===== src/rtl/seven_segment_decoder_pkg.sv =====
// Shared glyph and mode definitions for the 7-segment encoder/decoder pair.
// Latency: none (constants and types only).
// Backpressure: not applicable.
package seven_segment_decoder_pkg;

   // Segment word layout is {a,b,c,d,e,f,g}, a in bit 6.
   localparam logic [6:0] SEG_0     = 7'h7e;
   localparam logic [6:0] SEG_1     = 7'h30;
   localparam logic [6:0] SEG_2     = 7'h6d;
   localparam logic [6:0] SEG_3     = 7'h79;
   localparam logic [6:0] SEG_4     = 7'h33;
   localparam logic [6:0] SEG_5     = 7'h5b;
   localparam logic [6:0] SEG_6     = 7'h5f;
   localparam logic [6:0] SEG_7     = 7'h70;
   localparam logic [6:0] SEG_8     = 7'h7f;
   localparam logic [6:0] SEG_9     = 7'h7b;
   localparam logic [6:0] SEG_A     = 7'h77;
   localparam logic [6:0] SEG_B     = 7'h1f;
   localparam logic [6:0] SEG_C     = 7'h4e;
   localparam logic [6:0] SEG_D     = 7'h3d;
   localparam logic [6:0] SEG_E     = 7'h4f;
   localparam logic [6:0] SEG_F     = 7'h47;
   localparam logic [6:0] SEG_BLANK = 7'h00;

   // Mode codes; 2'b1x decodes like hex.
   localparam logic [1:0] MODE_HEX  = 2'b00;
   localparam logic [1:0] MODE_DEC  = 2'b01;

   // Decoded result of one segment word.
   typedef struct packed {
      logic [3:0] num;
      logic       blank;
      logic       error;
   } seg_dec_t;

endpackage


===== src/rtl/seven_segment_pattern_lut.sv =====
// Maps a {segment word, mode} pair to {value, blank, error}; flags mutually exclusive.
// Latency: purely combinational.
// Backpressure: none.
module seven_segment_pattern_lut
   import seven_segment_decoder_pkg::*;
(
   input  logic [6:0] word,
   input  logic [1:0] mode,
   output seg_dec_t   dec
);

   logic dec_only;
   assign dec_only = (mode == MODE_DEC);

   // Table lookup; letters become errors in decimal-only mode.
   always_comb begin
      dec = '0;
      case (word)
         SEG_0:     dec.num = 4'h0;
         SEG_1:     dec.num = 4'h1;
         SEG_2:     dec.num = 4'h2;
         SEG_3:     dec.num = 4'h3;
         SEG_4:     dec.num = 4'h4;
         SEG_5:     dec.num = 4'h5;
         SEG_6:     dec.num = 4'h6;
         SEG_7:     dec.num = 4'h7;
         SEG_8:     dec.num = 4'h8;
         SEG_9:     dec.num = 4'h9;
         SEG_A:     if (dec_only) dec.error = 1'b1; else dec.num = 4'hA;
         SEG_B:     if (dec_only) dec.error = 1'b1; else dec.num = 4'hB;
         SEG_C:     if (dec_only) dec.error = 1'b1; else dec.num = 4'hC;
         SEG_D:     if (dec_only) dec.error = 1'b1; else dec.num = 4'hD;
         SEG_E:     if (dec_only) dec.error = 1'b1; else dec.num = 4'hE;
         SEG_F:     if (dec_only) dec.error = 1'b1; else dec.num = 4'hF;
         SEG_BLANK: dec.blank = 1'b1;
         default:   dec.error = 1'b1;
      endcase
   end

endmodule


===== src/rtl/seven_segment_decoder.sv =====
// Recovers the 4-bit value from sampled 7-segment lines after a 2-flop sync and a stability window.
// Latency: word change sampled on edge N -> o_valid pulse after edge N+2+STABLE_CYCLES (i_mode change: one edge after the change + STABLE_CYCLES).
// Backpressure: none; one o_valid pulse per accepted pattern, outputs hold until the next pulse.
// Build option ACTIVE_LOW_SEG_EN: segment inputs are active-low and are inverted after the synchroniser.
module seven_segment_decoder
   import seven_segment_decoder_pkg::*;
#(
   parameter int STABLE_CYCLES = 4,   // >= 1
   parameter int CNT_W         = 8    // 2**CNT_W > STABLE_CYCLES
) (
   input  logic       i_clk,
   input  logic       i_rst,
   input  logic [1:0] i_mode,
   input  logic       i_segment_a,
   input  logic       i_segment_b,
   input  logic       i_segment_c,
   input  logic       i_segment_d,
   input  logic       i_segment_e,
   input  logic       i_segment_f,
   input  logic       i_segment_g,
   output logic [3:0] o_binary_num,
   output logic       o_valid,
   output logic       o_blank,
   output logic       o_error
);

   localparam logic [0:0] ST_SETTLING = 1'b0;
   localparam logic [0:0] ST_STABLE   = 1'b1;
   localparam logic [CNT_W-1:0] CNT_LAST = CNT_W'(STABLE_CYCLES - 1);

   logic [6:0]       seg_raw;
   logic [6:0]       sync_q1;
   logic [6:0]       sync_q2;
   logic [6:0]       prev_word;
   logic [1:0]       prev_mode;
   logic [6:0]       word;
   logic             changed;
   logic [CNT_W-1:0] count;
   logic [0:0]       state;
   seg_dec_t         dec;

   assign seg_raw = {i_segment_a, i_segment_b, i_segment_c, i_segment_d,
                     i_segment_e, i_segment_f, i_segment_g};

`ifdef ACTIVE_LOW_SEG_EN
   assign word = ~sync_q2;
`else
   assign word = sync_q2;
`endif

   // Change detection works on the raw synchronised word; polarity does not matter for it.
   assign changed = (sync_q2 != prev_word) || (i_mode != prev_mode);

   // Two-flop synchroniser plus one-cycle history for change detection.
   always_ff @(posedge i_clk or posedge i_rst) begin
      if (i_rst) begin
         sync_q1   <= '0;
         sync_q2   <= '0;
         prev_word <= '0;
         prev_mode <= '0;
      end else begin
         sync_q1   <= seg_raw;
         sync_q2   <= sync_q1;
         prev_word <= sync_q2;
         prev_mode <= i_mode;
      end
   end

   seven_segment_pattern_lut u_lut (
      .word (word),
      .mode (i_mode),
      .dec  (dec)
   );

   // Stability FSM; results latch only on the pulse edge.
   always_ff @(posedge i_clk or posedge i_rst) begin
      if (i_rst) begin
         state        <= ST_SETTLING;
         count        <= '0;
         o_valid      <= 1'b0;
         o_binary_num <= 4'h0;
         o_blank      <= 1'b0;
         o_error      <= 1'b0;
      end else begin
         o_valid <= 1'b0;
         if (changed) begin
            state <= ST_SETTLING;
            count <= '0;
         end else if (state == ST_SETTLING) begin
            if (count == CNT_LAST) begin
               state        <= ST_STABLE;
               o_valid      <= 1'b1;
               o_binary_num <= dec.num;
               o_blank      <= dec.blank;
               o_error      <= dec.error;
            end
            count <= count + 1'b1;
         end else if (count != '1) begin
            // Saturate while parked in STABLE so a long hold never wraps.
            count <= count + 1'b1;
         end
      end
   end

endmodule

===== config.mk =====
export PLATFORM = asap7
export DESIGN_NAME = seven_segment_decoder
export DESIGN_NICKNAME = d
export VERILOG_FILES = /design/src/rtl/seven_segment_decoder_pkg.sv /design/src/rtl/seven_segment_pattern_lut.sv /design/src/rtl/seven_segment_decoder.sv
export SDC_FILE = /design/constraint.sdc
export NUM_CORES = 1
export LEC_CHECK = 0
export BUFFER_PORTS_ARGS = -buffer_cell BUFx4_ASAP7_75t_R
export CORE_ASPECT_RATIO = 1.25
export CORE_MARGIN = 1.5
export CORE_UTILIZATION = 63
export CORNER = BC
export DETAILED_ROUTE_END_ITERATION = 6
export MAX_ROUTING_LAYER = M5
export PLACE_DENSITY_LB_ADDON = 0.3
export SLEW_MARGIN = 25
export SYNTH_ARGS = -nofsm -noshare
export SYNTH_HDL_FRONTEND = slang
export SYNTH_HIERARCHICAL = 1
export SYNTH_MINIMUM_KEEP_SIZE = 0
export SYNTH_SLANG_ARGS = --single-unit
export TNS_END_PERCENT = 30

===== constraint.sdc =====
# times in ps, capacitances in fF
create_clock -name i_clk -period 480 [get_ports i_clk]
set_clock_uncertainty 5 [all_clocks]
set_input_delay 120 -clock i_clk [delete_from_list [all_inputs] [get_ports i_clk]]
set_output_delay 120 -clock i_clk [all_outputs]
set_load 10 [all_outputs]

==> results of run 1 <==
[Yosys cell counts]
cell type     n
OR3x2         1
TIEHIx1       1
OAI21x1       3
AND3x1        6
NAND2x1       6
AND3x2        2
XNOR2x2       3
OR2x2         1
BUFx3         1
AOI22x1       2
OA21x2       15
OR3x1         2
DFFASRHQNx1  39
AND4x1        7
NOR3x2        1
OR3x4         1
AND4x2        5
OA22x2        1
AND2x2        2
BUFx6f        1
AO21x1        9
AND2x4        3
XOR2x2        6
AOI21x1       1
OA211x2       2
AO221x2       1
AND5x1        4
AOI211x1      1
OR4x2         1
AND5x2        1
NOR2x1        4
AND3x4        1
OR2x6         1
OA222x2       1
INVx1        34
[worst max path at each step]
| stage | cells past startpoint | startpoint | end |
|---|---|---|---|
| floorplan | 5 | i_mode[1] | count[7] |
| global placement | 6 | i_mode[0] | count[7] |
| detailed placement | 6 | i_mode[0] | count[7] |
| CTS | 2 | o_binary_num[0] | o_binary_num[0] |
| global route | 2 | o_binary_num[1] | o_binary_num[1] |
| finish | 2 | o_binary_num[0] | o_binary_num[0] |
[worst register-to-register path, delay by kind of cell, from the launching register on]
family	cells	stage delay [ps]
AO/OA/AOI/OAI	2	31
buffers and inverters	2	59
flip-flops	1	52
AND/OR/NAND/NOR	3	62
[power by group]
group | internal [mW] | switching [mW] | leakage, nW | total, mW
sequential | 0.0869 | 0.00200 | 4.33 | 0.0889
combinational | 0.0100 | 0.0146 | 11.7 | 0.0246
clock | 0.0188 | 0.0435 | 0.429 | 0.0623
total | 0.116 | 0.0601 | 16.4 | 0.176
[flip-flops by register name (all words and copies together), names as in the netlist]
name	flops
count	8
o_error	1
prev_word	7
prev_mode	2
sync_q2	7
o_valid	1
o_binary_num	4
o_blank	1
sync_q1	7
state	1
[area by class of cell]
class	count	area (um^2)	area share [%]
clock inverter	3	0.277	0.835
tap	52	1.52	4.57
clock buffer	5	0.365	1.10
multi-input combinational	94	11.0	33.0
tie	39	1.71	5.14
inverter	34	1.49	4.48
sequential	39	14.8	44.6
timing repair buffer	19	2.08	6.28
[metal layers]
metal  track usage (%)  routed length, um
M7                   -                  0
M6                   -                  0
M5                1.46                  8
M4                1.71                 25
M3                13.2                235
M2                11.1                138
[logic make-up (layout without fill, tap and decap cells)]
group,after synthesis,in the layout,share of synthesized area (%)
AO/OA/AOI/OAI,36,36,14.4
flip-flops,39,39,53.7
AND/OR/NAND/NOR,49,49,20.2
XOR/XNOR,9,9,5.25
other,1,39,0.159
buffers and inverters,36,61,6.25
[through the flow]
stage | instances | worst slack [ps] | area (um^2) | power, mW | hold WS [ps]
6_report | 285 | 234 | 33.2 | 0.176 | 26.2
5_1_grt | 285 | 228 | 33.2 | 0.182 | 27.4
4_1_cts | 283 | 233 | 32.8 | 0.176 | 26.5
3_5_place_dp | 275 | 199 | 32.2 | 0.115 | 26.0
3_3_place_gp | 275 | 201 | 32.2 | 0.114 | 25.9
2_1_floorplan | 208 | 225 | 29.2 | 0.110 | 25.8
[cells in the final DEF (no fill, tap or decap), types with 2 or more instances in the layout]
cell type	Yosys	layout
AND3x1	6	6
AND4x1	7	7
XNOR2x2	3	3
XOR2x2	6	6
OA211x2	2	2
AOI22x1	2	2
INVx1	34	34
TIEHIx1	1	39
DFFASRHQNx1	39	39
AND3x2	2	2
NAND2x1	6	6
NOR2x1	4	4
BUFx2	0	5
OA21x2	15	15
AND4x2	5	5
AND2x4	3	3
INVx4	0	2
OR3x1	2	2
BUFx4	0	17
OAI21x1	3	3
AND5x1	4	4
AO21x1	9	9
AND2x2	2	2
==> impl_metrics.tcl, run 1 <==
set metrics [dict create \
    die_w_um 8.91 \
    min_delay_path_depth 1 \
    io_buffers 17 \
    grt_max_degree 40 \
    root_buffer "BUFx2" \
    overflow 0 \
    gp_congestion 0.551 \
    clock_sinks 39 \
    netlist_instances 170 \
    nets 243 \
    drcViolationCount 0 \
    worstHoldEndpoint "sync_q2[3]" \
    synth_top_area_share_pct 53.7 \
    synth_area_per_cell_um2 0.162 \
    cts-resized-gates 0 \
    avgRoutedWirePerCell_um 1.43 \
    drt_iter0_markers 74 \
    power.density_nw_per_um2 5300 \
    cts_tree "built" \
    post-cts-setup-buffer-count 0 \
    drive_gt1_share_pct 32.6 \
    crit_fanout 2 \
    ant_nets 0 \
    ios 18 \
    num_rows 26 \
    relSlewSlack_pct 79.8 \
    yosys_register_bits 39 \
    rsz0062_at_grt "false" \
    power.leakage_nw 16.4 \
    cp_slowest_stage_delay_ps 44 \
    rr_startpoint "sync_q2[6]" \
    vdd_ir_drop_max_mv 3.84 \
    critical_path.cell_chain "INVx1 > BUFx4" \
    htreeDepth 2 \
    yosysUniqueCellTypes 35 \
    r2r_end "o_error" \
    critPathLaunchType "register" \
    critPathCaptureType "output pin" \
    vias 1690 \
    setup_viol 0 \
    first_pass_iters 2 \
    start_util_pct 66.6 \
    fin_crit_sh_pct 51.3 \
    cp_top_family "flip-flops" \
    setup_tns_ps 0 \
    cts_made_buffers 5 \
    finalHoldViolations 0 \
    slew_violations 0 \
    yosysTopAreaCell "DFFASRHQNx1" \
    post-dp-hpwl_um 328 \
    arrival_ps 121 \
    ys_seq_area_share_pct 53.7 \
    cts_buffer_depth 2 \
    fmax_mhz 4060 \
    slowest_stage "DFFASRHQNx1" \
    postCtsHoldBufs 0 \
    hp-start "sync_q1[3]" \
    hold_class "reg2reg" \
    routed_wl_um 408 \
    clk_pin_slew_ps 28 \
    ys_top_cells_by_area "DFFASRHQNx1, OA21x2, INVx1, XOR2x2, AO21x1" \
    antenna_cells 0 \
    clkLatencyLatePin_ps 40 \
    crit_buf_inv 2 \
    drv_cap 0 \
    avgViaCountPerCell 5.93 \
    die_area_um2 92.6 \
    area_growth_pct 20.6 \
    die_height_um 10.4 \
    rrSetupSlack_ps 258 \
    final_util_pct 80.3 \
    finalCriticalPeriod_ps 246 \
    tightest_slew_ps 64.6 \
    critical_path_required_ps 355 \
    grt_pass1_wl_um 695 \
    reg2regPathDepth 7 \
    ys_warn_count 33 \
    grt_usage_pct 7.46 \
    worstSetupPathType "reg2out" \
    core_area_um2 41.3 \
    outcome "completed" \
    syn-cell-area_um2 27.5 \
    num-fill-cells 201 \
    grt_pass1_vias 1670 \
]
No activity file was read; power rests on OpenSTA's default activity.
==> run 2: changes to the inputs <==
--- a/config.mk
+++ b/config.mk
@@ -8,7 +8,7 @@
 export BUFFER_PORTS_ARGS = -buffer_cell BUFx4_ASAP7_75t_R
 export CORE_ASPECT_RATIO = 1.25
 export CORE_MARGIN = 1.5
-export CORE_UTILIZATION = 63
+export CORE_UTILIZATION = 59
 export CORNER = BC
 export DETAILED_ROUTE_END_ITERATION = 6
 export MAX_ROUTING_LAYER = M5
==> constraint.sdc (replaced) <==
# times in ps, capacitances in fF
create_clock -name i_clk -period 240 [get_ports i_clk]
set_clock_uncertainty 5 [all_clocks]
set_input_delay 60 -clock i_clk [delete_from_list [all_inputs] [get_ports i_clk]]
set_output_delay 60 -clock i_clk [all_outputs]
set_load 10 [all_outputs]
==> impl_metrics.tcl, run 2 (synthesis gave the netlist of run 1 again) <==
set metrics [dict create \
    tightest_slew_ps 57.6 \
    avgViaCountPerCell 5.91 \
    outcome "completed" \
    avgRoutedWirePerCell_um 1.37 \
    pre_cts_ws_ps 19.2 \
    arrival_ps 244 \
    critical_path.cell_chain "INVx1 > AND3x2 > AND5x1 > OR2x2 > AO221x2 > OA21x2" \
    cts_buffer_depth 2 \
    ant_nets 0 \
    htreeDepth 2 \
    nets 243 \
    fin_cells 287 \
    mostFrequentLayoutCells "DFFASRHQNx1, TIEHIx1, INVx1, BUFx4, OA21x2" \
    num_rows 27 \
    clock_sinks 39 \
    critPathCaptureType "register" \
    power.leakage_nw 16.3 \
    crit_fanout 8 \
    fin_crit_sh_pct 92.3 \
    clkLatencyLatePin_ps 41 \
    post-dp-hpwl_um 314 \
    cts_made_buffers 5 \
    drt_iter0_markers 60 \
    hold_class "in2reg" \
    grt_pass1_wl_um 675 \
    power.density_nw_per_um2 10600 \
    root_buffer "BUFx2" \
    finalHoldViolations 0 \
    whs_ps 15.0 \
    largest_reg_flops 8 \
    vias 1695 \
    grt_usage_pct 7.15 \
    postCtsHoldBufs 0 \
    cp_slowest_stage_delay_ps 53 \
    grt_pass1_vias 1612 \
    clkPwrFrac_pct 36.1 \
    critical_path_required_ps 262 \
    slowest_stage "DFFASRHQNx1" \
    wl_m4_um 34 \
    grt_max_degree 40 \
    worstSetupPathType "reg2reg" \
    finalCriticalPeriod_ps 222 \
    place_inst 279 \
    core_area_um2 44.1 \
    critPathLaunchType "register" \
    ios 18 \
    setup_viol 0 \
    wl_m3_um 219 \
    gp_congestion 0.550 \
    place_area_um2 32.5 \
    antenna_cells 0 \
    finalWorstSetupSlack_ps 18.4 \
    cts-resized-gates 0 \
    switching_share_pct 34.7 \
    final_util_pct 75.6 \
    final_area_um2 33.3 \
    top_layer "M5" \
    first_pass_iters 2 \
    die_height_um 10.6 \
    start_util_pct 62.4 \
    p_int_uw 231 \
    clk_pin_slew_ps 29 \
    drv_cap 0 \
    routed_wl_um 394 \
    power_frac_comb_pct 13.6 \
    drive_gt1_share_pct 32.6 \
    wl_m2_um 128 \
    area_growth_pct 21.1 \
    io_buffers 17 \
    setup_tns_ps 0 \
    p_switching_uw 123 \
    drcViolationCount 0 \
    die_area_um2 96.8 \
    crit_buf_inv 1 \
    power_frac_seq_pct 50.3 \
    die_w_um 9.11 \
    cts_tree "built" \
    fmax_mhz 4510 \
    cp_top_family "simple AND/OR/NAND/NOR gates" \
    post-cts-setup-buffer-count 0 \
    relSlewSlack_pct 82.0 \
    regMostFlops "count" \
    vdd_ir_drop_max_mv 3.02 \
    slew_violations 0 \
    power_uw 353 \
    overflow 0 \
    rsz0062_at_grt "false" \
]
-- run 2: changes by cell type in the layout (fill, tap and decap cells not counted) --
cell	change
CKINVDCx5p33	+1
INVx4	-1
INVx5	-1
INVx3	+1
BUFx10	-1
BUFx3	+1
-- run 2: final timing paths --
check | startpoint | end | slack (ps) | depth (start not counted)
setup / recovery | sync_q2[4] | o_binary_num[0] | 18 | 6
min in group asynchronous | i_rst | prev_word[6] | 34 | 3
setup reg to reg | sync_q2[4] | o_binary_num[0] | 18 | 6
max in group asynchronous | i_rst | o_blank | 178 | 3
hold reg to reg | sync_q1[5] | sync_q2[5] | 26 | 1
hold / removal | i_segment_g | sync_q1[0] | 15 | 1
-- run 2: area by class of cell --
class                           count  area [um^2]
Fill cell                         230         10.8
Clock inverter                      3        0.481
Multi-Input combinational cell     94         11.0
Tap cell                           54         1.57
Sequential cell                    39         14.8
Timing Repair Buffer               19         1.97
Tie cell                           39         1.71
Clock buffer                        5        0.365
Inverter                           34         1.49
-- run 2: power groups by stage --
stage	registers (mW)	clock network (mW)	logic (mW)
2_1_floorplan	0.183	0	0.0380
3_3_place_gp	0.183	0	0.0473
3_5_place_dp	0.183	0	0.0476
4_1_cts	0.178	0.129	0.0478
5_1_grt	0.178	0.137	0.0506
6_report	0.178	0.128	0.0481
-- run 2: worst reg2reg max path: cells and delay by family (launching register included) --
family          cells  stage delay (ps)
simple gates        3               84
compound gates      2               36
flops               1               53
buf+inv             1               32
-- run 2: routing by layer --
layer | track usage, % | vias to the layer above
M5 | 1.92 | 0
M7 | - | -
M2 | 9.87 | 934
M4 | 2.18 | 14
M3 | 12.5 | 89
M1 | - | 658
M6 | - | 0
==> run 3: changes to the inputs <==
--- a/config.mk
+++ b/config.mk
@@ -5,11 +5,13 @@
 export SDC_FILE = /design/constraint.sdc
 export NUM_CORES = 1
 export LEC_CHECK = 0
+export ABC_AREA = 1
 export BUFFER_PORTS_ARGS = -buffer_cell BUFx4_ASAP7_75t_R
 export CORE_ASPECT_RATIO = 1.25
 export CORE_MARGIN = 1.5
-export CORE_UTILIZATION = 59
+export CORE_UTILIZATION = 62
 export CORNER = BC
+export CTS_BUF_LIST = BUFx4_ASAP7_75t_R BUFx8_ASAP7_75t_R
 export DETAILED_ROUTE_END_ITERATION = 6
 export MAX_ROUTING_LAYER = M5
 export PLACE_DENSITY_LB_ADDON = 0.3
==> impl_metrics.tcl, run 3 <==
set metrics [dict create \
    worstHoldEndpoint "sync_q1[1]" \
    routed_wl_um 428 \
    p_int_uw 268 \
    yosysUniqueCellTypes 36 \
    tightest_slew_ps 93.3 \
    cts_buffer_depth 2 \
    arrival_ps 244 \
    largest_reg_flops 8 \
    io_buffers 17 \
    critical_path_required_ps 264 \
    async_flop_share_pct 100 \
    post-dp-hpwl_um 355 \
    cp_common_cell "NAND2x1" \
    hp-start "i_segment_f" \
    yosysTopAreaCell "DFFASRHQNx1" \
    syn-cell-area_um2 34.5 \
    drv_cap 0 \
    post-cts-setup-buffer-count 0 \
    grt_pass1_vias 1825 \
    synth_top_area_share_pct 42.8 \
    fin_cells 337 \
    rsz0062_at_grt "false" \
    clk_pin_slew_ps 17 \
    root_buffer "BUFx4" \
    overflow 0 \
    grt_usage_pct 7.17 \
    finalHoldViolations 0 \
    core_area_um2 53.8 \
    outcome "completed" \
    avgRoutedWirePerCell_um 1.27 \
    reg2regPathDepth 10 \
    grt_pass1_wl_um 760 \
    place_area_um2 38.5 \
    yosys_register_bits 39 \
    synth_area_per_cell_um2 0.157 \
    power_frac_comb_pct 17.8 \
    whs_ps 15.3 \
    critPathCaptureType "register" \
    nets 287 \
    postCtsHoldBufs 0 \
    pre_cts_ws_ps 20.8 \
    ys_top_cells_by_area "DFFASRHQNx1, NAND3x1, NOR2x1, NAND2x1, INVx1" \
    crit_fanout 7 \
    critPathLaunchType "register" \
    power_frac_seq_pct 46.0 \
    vias 1831 \
    num_rows 30 \
    slew_violations 0 \
    ys_top_cells_by_count "DFFASRHQNx1, INVx1, NOR2x1" \
    regMostFlops "count" \
    ys_seq_area_share_pct 42.8 \
    synth-main-ff-cell "DFFASRHQNx1" \
    r2r_end "o_error" \
    ys_warn_count 33 \
    die_height_um 11.3 \
    drive_gt1_share_pct 28.2 \
    drcViolationCount 0 \
    finalCriticalPeriod_ps 220 \
    place_inst 329 \
    finalWorstSetupSlack_ps 19.8 \
    cp_slowest_stage_delay_ps 48 \
    multi_input_area_um2 16.1 \
    final_util_pct 72.9 \
    relSlewSlack_pct 70.8 \
    grt_max_degree 40 \
    ios 18 \
    mostFrequentLayoutCells "DFFASRHQNx1, TIEHIx1, INVx1, BUFx4, NOR2x1" \
    drt_iter0_markers 31 \
    clkLatencyLatePin_ps 42 \
    num-fill-cells 276 \
    min_delay_path_depth 1 \
    final_area_um2 39.2 \
    switching_share_pct 33.5 \
    power.leakage_nw 19.1 \
    cp_top_family "simple AND/OR/NAND/NOR gates" \
    critical_path.cell_chain "INVx1 > NAND3x2 > INVx2 > NAND2x1 > NAND2x1 > NOR2x1 > NAND3x1 > NOR2x2 > NAND3x1 > NAND2x1" \
    clock_sinks 39 \
    fin_crit_sh_pct 91.8 \
    cts-resized-gates 0 \
    netlist_instances 220 \
    antenna_cells 0 \
    hold_class "in2reg" \
    setup_tns_ps 0 \
    slowest_stage "DFFASRHQNx1" \
    cts_made_buffers 5 \
    fmax_mhz 4540 \
    power.density_nw_per_um2 10300 \
    rrSetupSlack_ps 20 \
    die_area_um2 110 \
    start_util_pct 64.2 \
    rr_startpoint "sync_q2[4]" \
    die_w_um 9.67 \
    worstSetupPathType "reg2reg" \
    avgViaCountPerCell 5.43 \
    power_uw 404 \
    gp_congestion 0.538 \
    regArea_um2 14.8 \
    ant_nets 0 \
    first_pass_iters 3 \
    yosysMostFrequentCell "DFFASRHQNx1" \
    cts_tree "built" \
    setup_viol 0 \
    htreeDepth 2 \
    p_switching_uw 135 \
    clkPwrFrac_pct 36.2 \
    crit_buf_inv 2 \
    vdd_ir_drop_max_mv 2.13 \
    area_growth_pct 13.6 \
]
==> run 3: how the worst max path moves through the flow <==
stage / start / cells after the start / slack [ps] / to
CTS: sync_q2[4] / 10 / 19 / o_error
global placement: sync_q2[4] / 10 / 24 / o_error
finish: sync_q2[4] / 10 / 20 / o_error
global route: sync_q2[4] / 10 / 9 / o_error
detailed placement: sync_q2[4] / 10 / 21 / o_error
floorplan: sync_q2[5] / 10 / 35 / o_error
==> run 3: cell families after synthesis <==
| group | Yosys count | share of synthesized area, % |
|---|---|---|
| AOI/OAI and AO/OA | 24 | 8.07 |
| and+or+nand+nor | 92 | 32.3 |
| buffers and inverters | 51 | 10.4 |
| DFF | 39 | 42.8 |
| xor gates and xnor gates | 13 | 6.25 |
| other | 1 | 0.127 |
==> run 3: power by group through the flow <==
stage	logic, mW	clock network, mW	registers (mW)
2_1_floorplan	0.0652	0	0.190
3_3_place_gp	0.0713	0	0.190
3_5_place_dp	0.0719	0	0.190
4_1_cts	0.0719	0.149	0.186
5_1_grt	0.0753	0.155	0.186
6_report	0.0718	0.146	0.186
==> run 3: worst reg2reg max path, stage by stage, from the launching register on <==
cell and delay (ps):
DFFASRHQNx1 48, INVx1 36, NAND3x2 36, INVx2 11, NAND2x1 12, NAND2x1 11
NOR2x1 11, NAND3x1 11, NOR2x2 9, NAND3x1 9, NAND2x1 10
==> run 3: metal layers <==
metal / routed length, um / part of all wire (%) / vias to the layer above / global-route usage [%]
M1: - / - / 733 / -
M2: 152 / 36 / 1012 / 11.1
M3: 239 / 56 / 75 / 12.1
M4: 23 / 5.4 / 11 / 1.50
M5: 12 / 2.8 / 0 / 1.98
M6: 0 / 0 / 0 / -
M7: 0 / 0 / - / -
==> run 3: area by class of cell <==
type / count / area share, %
flip-flops and latches: 39 / 37.7
multi-input cells: 129 / 41.1
inverters: 43 / 5.65
tie cells: 39 / 4.35
well taps: 60 / 4.46
repair buffers: 19 / 4.87
clock buffers: 6 / 1.56
clock inverters: 2 / 0.372
